[src/rtl/mux_pkg.sv]
// -----------------------------------------------------------------------------
// mux_pkg
//   Shared constants and helpers for the N_CH:1 stream multiplexer.
//   MODE_SEL : channel chosen by the external select input
//   MODE_RR  : channel chosen by round-robin arbitration over valid inputs
//   clog2()  : ceiling log2, usable in parameter expressions
// -----------------------------------------------------------------------------
package mux_pkg;

    localparam int MODE_SEL = 0;
    localparam int MODE_RR  = 1;

    function automatic int clog2(input int n);
        int r;
        r = 0;
        while ((1 << r) < n) r = r + 1;
        return r;
    endfunction

endpackage

[src/rtl/mux_n_1.sv]
// -----------------------------------------------------------------------------
// mux_n_1
//   Combinational N_CH:1 multiplexer for WIDTH-bit words, built as a binary
//   tree of 2:1 stages (SEL_W levels). Level 1 is steered by the select LSB,
//   the last level by the select MSB.
// Ports
//   data_i  N_CH*WIDTH  channel i at [i*WIDTH +: WIDTH]
//   sel_i   SEL_W       channel index
//   data_o  WIDTH       selected word
// -----------------------------------------------------------------------------
module mux_n_1
    import mux_pkg::*;
#(
    parameter  int N_CH  = 4,
    parameter  int WIDTH = 8,
    localparam int SEL_W = clog2(N_CH)
) (
    input  logic [N_CH*WIDTH-1:0] data_i,
    input  logic [SEL_W-1:0]      sel_i,
    output logic [WIDTH-1:0]      data_o
);

    // Level l holds N_CH>>l candidates; level 0 is the raw channel words.
    for (genvar l = 0; l <= SEL_W; l++) begin : g_lvl
        logic [(N_CH>>l)-1:0][WIDTH-1:0] v;
        for (genvar j = 0; j < (N_CH >> l); j++) begin : g_el
            if (l == 0) begin : g_leaf
                assign v[j] = data_i[j*WIDTH +: WIDTH];
            end else begin : g_node
                assign v[j] = sel_i[l-1] ? g_lvl[l-1].v[2*j+1] : g_lvl[l-1].v[2*j];
            end
        end
    end

    assign data_o = g_lvl[SEL_W].v[0];

endmodule

[src/rtl/mux_n_1_stream.sv]
// -----------------------------------------------------------------------------
// mux_n_1_stream
//   N_CH:1 registered stream multiplexer with valid/ready handshake on every
//   input channel and on the single output. One output register stage; full
//   throughput when out_ready stays high.
//   MODE_SEL : grant = sel, sampled each cycle
//   MODE_RR  : grant = first valid channel scanning from rr_ptr upwards (mod N_CH)
// Ports
//   clk, rst_n    clock, asynchronous active-low reset
//   in_data       N_CH*WIDTH  channel i at [i*WIDTH +: WIDTH]
//   in_valid      N_CH        per-channel valid
//   in_ready      N_CH        per-channel ready (combinational, only granted bit)
//   sel           SEL_W       channel select (MODE_SEL only)
//   out_data      WIDTH       registered data
//   out_valid     1           registered valid
//   out_ready     1           consumer ready
//   out_ch        SEL_W       channel that produced out_data
// -----------------------------------------------------------------------------
module mux_n_1_stream
    import mux_pkg::*;
#(
    parameter  int N_CH  = 4,
    parameter  int WIDTH = 8,
    parameter  int MODE  = MODE_SEL,
    localparam int SEL_W = clog2(N_CH)
) (
    input  logic                  clk,
    input  logic                  rst_n,
    input  logic [N_CH*WIDTH-1:0] in_data,
    input  logic [N_CH-1:0]       in_valid,
    output logic [N_CH-1:0]       in_ready,
    input  logic [SEL_W-1:0]      sel,
    output logic [WIDTH-1:0]      out_data,
    output logic                  out_valid,
    input  logic                  out_ready,
    output logic [SEL_W-1:0]      out_ch
);

    logic                 out_valid_q, out_valid_d;
    logic [WIDTH-1:0]     out_data_q,  out_data_d;
    logic [SEL_W-1:0]     out_ch_q,    out_ch_d;
    logic [SEL_W-1:0]     rr_ptr_q,    rr_ptr_d;

    logic                 load_en;
    logic                 rr_found;
    logic [SEL_W-1:0]     rr_ch;
    logic [SEL_W-1:0]     gnt_ch;
    logic                 gnt_vld;
    logic                 xfer;
    logic [WIDTH-1:0]     mux_data;

    // The register can accept a new word when empty or when its word leaves now.
    assign load_en = !out_valid_q || out_ready;

    // Rotating priority scan; the index wraps naturally because N_CH is 2**SEL_W.
    always_comb begin
        logic [SEL_W-1:0] idx;
        rr_found = 1'b0;
        rr_ch    = rr_ptr_q;
        idx      = '0;
        for (int j = 0; j < N_CH; j++) begin
            idx = rr_ptr_q + SEL_W'(j);
            if (!rr_found && in_valid[idx]) begin
                rr_found = 1'b1;
                rr_ch    = idx;
            end
        end
    end

    always_comb begin
        if (MODE == MODE_RR) begin
            gnt_ch  = rr_ch;
            gnt_vld = rr_found;
        end else begin
            gnt_ch  = sel;
            gnt_vld = in_valid[sel];
        end
    end

    // In select mode ready follows sel alone so producers may wait on ready
    // before raising valid.
    always_comb begin
        in_ready = '0;
        if (load_en && (MODE == MODE_SEL || rr_found)) begin
            in_ready[gnt_ch] = 1'b1;
        end
    end

    assign xfer = load_en && gnt_vld;

    mux_n_1 #(
        .N_CH  (N_CH),
        .WIDTH (WIDTH)
    ) u_mux (
        .data_i (in_data),
        .sel_i  (gnt_ch),
        .data_o (mux_data)
    );

    always_comb begin
        out_valid_d = out_valid_q;
        out_data_d  = out_data_q;
        out_ch_d    = out_ch_q;
        rr_ptr_d    = rr_ptr_q;
        if (load_en) begin
            out_valid_d = xfer;
        end
        if (xfer) begin
            out_data_d = mux_data;
            out_ch_d   = gnt_ch;
            if (MODE == MODE_RR) begin
                rr_ptr_d = gnt_ch + 1'b1;
            end
        end
    end

    // ---- output register stage ----
    always_ff @(posedge clk or negedge rst_n) begin
        if (!rst_n) begin
            out_valid_q <= 1'b0;
            out_data_q  <= '0;
            out_ch_q    <= '0;
            rr_ptr_q    <= '0;
        end else begin
            out_valid_q <= out_valid_d;
            out_data_q  <= out_data_d;
            out_ch_q    <= out_ch_d;
            rr_ptr_q    <= rr_ptr_d;
        end
    end

    assign out_valid = out_valid_q;
    assign out_data  = out_data_q;
    assign out_ch    = out_ch_q;

endmodule

[config.mk]
export PLATFORM = ihp-sg13g2
export DESIGN_NAME = mux_n_1_stream
export DESIGN_NICKNAME = d
export VERILOG_FILES = /design/src/rtl/mux_pkg.sv /design/src/rtl/mux_n_1.sv /design/src/rtl/mux_n_1_stream.sv
export SDC_FILE = /design/constraint.sdc
export NUM_CORES = 1
export LEC_CHECK = 0
export ABC_AREA = 0
export BUFFER_PORTS_ARGS = -buffer_cell sg13g2_buf_1
export CORE_AREA = 18 18 81 84
export DETAILED_ROUTE_END_ITERATION = 16
export DIE_AREA = 0 0 99 102
export MAX_ROUTING_LAYER = Metal4
export PLACE_DENSITY = 0.63
export SLEW_MARGIN = 25
export SYNTH_ARGS = -nofsm -noshare
export SYNTH_HDL_FRONTEND = slang
export SYNTH_SLANG_ARGS = --single-unit
export TNS_END_PERCENT = 30
[constraint.sdc]
create_clock -name clk -period 2.32 [get_ports clk]
set_input_delay 0.116 -clock clk [delete_from_list [all_inputs] [get_ports clk]]
set_output_delay 0.116 -clock clk [all_outputs]
set_load 0.02 [all_outputs]
# After elaboration in Yosys (flattened, before gate mapping)
# Cells that the tools add are included.
[op_classes]
magnitude_cmp = 2
n_mux = 8
reduce_logical = 4
[ops]
columns = ["op", "count"]
rows = [
  ["$mux W8", 3],
  ["$mux W4", 1],
  ["$lt A2 B3 Y1 const B", 1],
  ["$bmux W1 S2", 1],
  ["$demux W1 S2", 1],
  ["$ge A2 B1 Y1 const B", 1],
  ["$logic_and A1 B1 Y1", 2],
  ["$mux W1", 2],
  ["$logic_not A1 Y1", 1],
  ["$logic_or A1 B1 Y1", 1],
]
[word_totals]
regBits = 11
input_bits = 41
output_inout_bits = 15
word_cells = 17

# Longest topological paths before layout
# Gate-level depths: netlist (run 1).
[logic_depth]
ltp_word = 5
mapped_depth = 6
mapped_depth_nobuf = 4

# Cells and area by module
# From an unflattened synthesis (run 1), not the netlist that was laid out.
[unflattened]
cells_unflattened = 48
hier_area_um2 = 1264.6
[modules_own_cells]
columns = ["mod", "instances", "cells_each", "area_each_um2", "seq_area_each_um2"]
rows = [
  ["mux_n_1_stream", 1, 38, 905.4, 538.9],
  ["mux_n_1", 1, 10, 359.3, 0.0],
]

# Worst setup path after synthesis (run 1)
# Ideal clock, no wire load.
[synth_timing]
kind = "input port to flip-flop"
startpoint = "in sel[1]"
endpoint = "reg out_ch_q[1], in the netlist out_ch[1]"
setup_ps = 122
arrival_time_ps = 723
path_slack_ps = 1475
cell_stages = 6
n_path_buf = 2
cell_sequence = "buf_8 -> mux2_1 -> nand3b_1 -> nand2_2 -> buf_8 -> mux2_1"
[synth_via]
elab_chain_cells = 3
[synth_rtl]
columns = ["element", "line", "text"]
rows = [
  ["start, declared", "mux_n_1_stream.sv:32", "input logic [SEL_W-1:0] sel,"],
  ["$bmux W1 S2", "mux_n_1_stream.sv:76", "gnt_vld = in_valid[sel];"],
  ["$mux W1 (implied by the code)", "mux_n_1_stream.sv:76", ""],
  ["$logic_and A1 B1 Y1", "mux_n_1_stream.sv:89", "assign xfer = load_en && gnt_vld;"],
  ["end signal, assigned", "mux_n_1_stream.sv:127", "out_ch_q <= out_ch_d;"],
  ["end, declared", "mux_n_1_stream.sv:41", "logic [SEL_W-1:0] out_ch_q, out_ch_d;"],
]
# Several ways; a longest one is shown, not always the timed one. The select of a mux whose other input is x is not followed.
# A chain may end at the register's enable or synchronous reset.

# Worst setup path in the final report (run 1)
[layout_timing]
startpoint = "in sel[1]"
endpoint = "reg out_data_q[7], in the netlist out_data[7]"
[layout_via]
elab_chain_cells = 3
word_cells_on_any_way = 4
classes_between = "3 x mux; 1 x reduce/logical"
[layout_rtl]
columns = ["element", "line", "text"]
rows = [
  ["$bmux W1 S2", "mux_n_1_stream.sv:76", ""],
  ["$mux W1 (implied by the code)", "mux_n_1_stream.sv:76", ""],
  ["$logic_and A1 B1 Y1", "mux_n_1_stream.sv:89", ""],
  ["end signal, assigned", "mux_n_1_stream.sv:126", "out_data_q <= out_data_d;"],
  ["end, declared", "mux_n_1_stream.sv:40", "logic [WIDTH-1:0] out_data_q, out_data_d;"],
]
# Several ways; a longest one is shown, not always the timed one. The select of a mux whose other input is x is not followed.

==> results.cfg, run 1 <==
[hold_path]
hp-class = in -> reg

[final_layout]
final_area_um2 = 1647
areaGrowthSynthToFinish_pct = 30.84
final_cell_mix = 59 x buf_1, 12 x mux2_1, 11 x dfrbpq_1
nets = 150
diodes = 0
layout-drive-gt1-share = 0.04630
fillerInstances = 259
layout_commonest_cell = buf_1

[synth]
synth.largest_area_cell = dfrbpq_1
netlist_top_cells_area = dfrbpq_1 43%, mux4_1 24%, mux2_1 17%
ys_ff_latch = 11
avgSynthCellArea_um2 = 25.18
syn_nets = 91
yosysWarningCount = 1
synth_cells = 50
synth.lib_cells_used.distinct = 16
synthesis.area_um2 = 1259
ys_seq_area_frac = 0.4280
netlist.area_leader.share = 0.4280

[global_route]
grt_pass1_wl_um = 4564
grt_use_total = 0.06019
grt_pass1_vias = 622
grt_remaining_overflow = 0
grt_max_degree = 9
antenna_found_initial = 0

[timing]
finalCriticalPeriod_ps = 1012
drv_slew = 0
tns_ps = 0
finalCritPeriodShare = 0.4364
worst_pin_slew_ps = 301.9
clock_skew_ps = 0.3222
drv_fanout = 0
slew_headroom = 0.8796
rsz0062_at_grt = no
setup_violations = 0
hold_viol = 0
max_freq_mhz = 987.7

[critical_path]
start_kind = primary input
cpMaxStageDelayCell = mux2_1
crit_chain = buf_1 -> mux2_1 -> nand3b_1 -> nand2_2 -> buf_1 -> mux2_1
critPathTopFamily = multiplexers
cp.arrival_ps = 1070
cp_max_fo = 8
required_ps = 2380
slowest_delay_ps = 210
criticalPathCategory = in -> reg
crit_path_end_kind = flip-flop
critPathBufInv = 2

[cts]
cts_tree = done
post_cts.repair.setup_buffers = 0
worstSkewPairLatency_ps = 170
cts_hold_buf = 0
clkTransAtPathRegs_ps = 60
clock_path_buffers = 2
htree_levels = 1
numCtsBuffers = 3
ctsResizeCount = 0
root_buffer = buf_2
cts_sinks = 11

[routing]
dr_total_vias = 565
wl_per_cell_um = 29.44
finalWirelength_um = 3179
drc = 0
first_pass_iters = 4
avgViaCountPerCell = 5.231
first_iter_violations = 28
final_antenna_net_count = 0

[die]
num_rows = 17
n_tap_cell = 0
die_w_um = 99
fp.dieArea_um2 = 10100
die_y_um = 102
floorplan.initialDensity = 0.3140
ios = 56
coreArea_um2 = 4010

[pwr]
ir_drop_v = 0.001059
power_mw = 0.5355
switching_power_mw = 0.1262
power_frac_clock = 0.126
combPwrFrac = 0.270
power.density_nw_per_um2 = 325.1
cell_internal_pwr_mw = 0.4092
p_sw_frac = 0.2357
pwr-share-seq = 0.604
leakage_nw = 154.0

[outcome]
status = finished, final reports clean

[placement]
postPlaceCellArea_um2 = 1615
port_buffers = 55
dpl.hpwl_um = 2843
gp_congestion = 0.7391

[run]
cap_violations = 0
worst register-to-register path: cells and delay by family, from the launching register on:
family,cells,stage delay (ps)
buffers and inverters,1,190
DFF,1,210
and+or+nand+nor,3,250
muxes,1,210
cells in the mapped netlist:
cell type and number:
inv_1 1, dfrbpq_1 11, nor3_1 2, nor2b_1 1, buf_2 2, nand2b_2 1, buf_1 1, mux2_1 12
buf_8 2, mux4_1 8, nand2_1 3, nand3b_1 1, nor2_1 2, nand2_2 1, or2_1 1, nand3_1 1
final cells by class:
class / instances / area [um^2] / area share
clock buffers: 3 / 27.22 / 0.01652
multi-input cells: 33 / 642.3 / 0.3899
clock inverters: 1 / 5.443 / 0.003304
repair buffers: 59 / 428.2 / 0.2599
inverters: 1 / 5.443 / 0.003304
flip-flops and latches: 11 / 538.9 / 0.3271
power groups by stage:
stage,sequential (mW),clock (mW),combinational [mW]
floorplan,0.353,0,0.0705
global placement,0.328,0,0.143
detailed placement,0.328,0,0.146
CTS,0.324,0.0678,0.147
global route,0.327,0.0732,0.157
finish,0.324,0.0674,0.145
path summary, 6_finish.rpt:
kind / start / to / slack, ps / cells past startpoint
setup / recovery: sel[1] / out_data[7] / 1310 / 6
hold / removal: out_ready / out_valid / 190 / 3
setup reg to reg: out_valid / out_data[7] / 1360 / 5
hold reg to reg: out_ch[0] / out_ch[0] / 290 / 2
max in group asynchronous: rst_n / out_data[0] / 1860 / 2
min in group asynchronous: rst_n / out_data[3] / 280 / 1
layer usage:
metal / GRT usage / wire (um)
Metal3: 0.06986 / 1461
Metal5: - / 0
Metal2: 0.1081 / 1717
Metal4: 0 / 0
through the flow:
| stage | hold WS (ps) | setup slack (ps) | util | std cells |
|---|---|---|---|---|
| 6_report | 193.7 | 1308 | 0.4109 | 108 |
| 5_1_grt | 203.6 | 1226 | 0.4109 | 108 |
| 4_1_cts | 196.7 | 1298 | 0.4109 | 108 |
| 3_5_place_dp | 279.9 | 1115 | 0.4027 | 104 |
| 3_3_place_gp | 277.1 | 1167 | 0.4027 | 104 |
| 2_1_floorplan | 213.0 | 1475 | - | 50 |
cell families after synthesis:
family / count (synthesis) / synth area share
multiplexers: 20 / 0.4150
AND/OR/NAND/NOR: 13 / 0.09510
flip-flops: 11 / 0.4280
buffers and inverters: 6 / 0.06196
state kept, by name, summed over array words and instances, names as in the netlist:
name / count
out_data: 8
out_ch: 2
out_valid: 1
No activity file was read; power rests on OpenSTA's default activity.
==> inputs of run 2 (changes only) <==
Settings changed: PLACE_DENSITY 0.63 to 0.65.
Clock period 2.32 ns to 0.9 ns, I/O delays scaled along.
==> results.cfg, run 2 (synthesis gave the netlist of run 1 again) <==
[outcome]
status = finished, final reports clean

[critical_path]
required_ps = 960
criticalPathCategory = reg -> reg
slowest_delay_ps = 220
cp_max_fo = 5
reg2regPathDepth = 5
reg2reg_from = out_valid
critPathTopFamily = simple AND/OR/NAND/NOR gates
start_kind = flip-flop
crit_chain = nand2b_2 -> nand3b_1 -> nand2_2 -> buf_8 -> mux2_1
critPathBufInv = 1
rr_endpoint = out_data[4]
cpMaxStageDelayCell = dfrbpq_1
crit_path_end_kind = flip-flop
cp.arrival_ps = 870
regToRegSetupSlack_ps = 90

[global_route]
grt_pass1_wl_um = 4917
grt_use_total = 0.06393
grt_max_degree = 9
grt_remaining_overflow = 0
antenna_found_initial = 0
grt_pass1_vias = 694

[cts]
cts_tree = done
htree_levels = 1
root_buffer = buf_2
numCtsBuffers = 3
cts_hold_buf = 0
post_cts.repair.setup_buffers = 0
clkTransAtPathRegs_ps = 70
ctsResizeCount = 0
worstSkewPairLatency_ps = 160
cts_sinks = 11
clock_path_buffers = 2

[pwr]
p_sw_frac = 0.2318
switching_power_mw = 0.3238
leakage_nw = 152.6
ir_drop_v = 0.003310
power.density_nw_per_um2 = 816.3
combPwrFrac = 0.277
pwr-share-seq = 0.597
power_frac_clock = 0.126
cell_internal_pwr_mw = 1.073

[timing]
setup_violations = 0
drv_slew = 0
tns_ps = 0
max_freq_mhz = 1237
drv_fanout = 0
clock_skew_ps = 2.592
finalCritPeriodShare = 0.8986
worst_pin_slew_ps = 228.0
hold_viol = 0
finalCriticalPeriod_ps = 808.7
slew_headroom = 0.9091
rsz0062_at_grt = no

[die]
floorplan.initialDensity = 0.3140
die_w_um = 99
n_tap_cell = 0
num_rows = 17
die_y_um = 102
ios = 56
fp.dieArea_um2 = 10100
coreArea_um2 = 4010

[routing]
wl_metal2_um = 1721
dr_total_vias = 559
first_iter_violations = 34
wl_per_cell_um = 28.15
finalWirelength_um = 3153
metal4_length_um = 0
routed-wl-metal3_um = 1432
first_pass_iters = 2
avgViaCountPerCell = 4.991
drc = 0
final_antenna_net_count = 0

[final_layout]
layout_commonest_cell = buf_1
layout-drive-gt1-share = 0.07143
fin_cells = 112
final_cell_mix = 60 x buf_1, 12 x mux2_1, 11 x dfrbpq_1
areaGrowthSynthToFinish_pct = 35.88
largest_reg_flops = 8
nets = 154
diodes = 0

[hold_path]
worstHoldStart = sel[0]
holdPathEnd = out_ch[0]
hp-class = in -> reg
hold_depth = 3

[placement]
port_buffers = 55
gp_congestion = 0.6942
dpl.hpwl_um = 2845
dp.cells = 108

[run]
cap_violations = 0
==> run 2: worst max path at each step <==
stage,from,to,slack (ps),depth (start not counted)
floorplan,out_valid,out_ch[1],110,5
CTS,out_valid,out_data[4],80,5
global route,out_valid,out_ch[1],10,5
global placement,sel[1],out_data[4],50,4
finish,out_valid,out_data[4],90,5
detailed placement,sel[1],out_data[4],8,4
==> run 2: cell type report <==
class / count / area, um^2
fillers: 250 / 2299
multi-input cells: 33 / 642.3
flip-flops and latches: 11 / 538.9
repair buffers: 63 / 491.7
clock buffers: 3 / 27.22
clock inverters: 1 / 5.443
inverters: 1 / 5.443
==> run 2: stage by stage <==
| stage | hold WS [ps] | utilization | power, mW | area [um^2] | worst slack, ps |
|---|---|---|---|---|---|
| after detailed placement | 285.8 | 0.4186 | 1.244 | 1678 | 8.377 |
| after global routing | 114.3 | 0.4267 | 1.474 | 1711 | 10.82 |
| after floorplan | 142.0 | - | 1.091 | 1259 | 107.5 |
| after CTS | 97.47 | 0.4267 | 1.409 | 1711 | 76.92 |
| after global placement | 275.2 | 0.4186 | 1.237 | 1678 | 46.39 |
| final | 99.80 | 0.4267 | 1.397 | 1711 | 91.26 |
==> run 2: metal layers <==
layer / vias up / part of all wire / GRT usage
Metal4: 0 / 0 / 0
Metal2: 230 / 0.55 / 0.1161
Metal5: - / 0 / -
Metal1: 329 / - / -
Metal3: 0 / 0.45 / 0.07321
==> run 2: tightest hold or removal path: stages <==
cell and delay [ps]:
buf_1 80, nand3_1 70, nand2_1 50
==> run 2: power groups by stage <==
stage	Sequential, mW	Clock [mW]	Combinational (mW)
floorplan	0.910	0	0.182
global placement	0.848	0	0.389
detailed placement	0.847	0	0.397
CTS	0.837	0.177	0.396
global route	0.846	0.204	0.423
finish	0.834	0.175	0.387
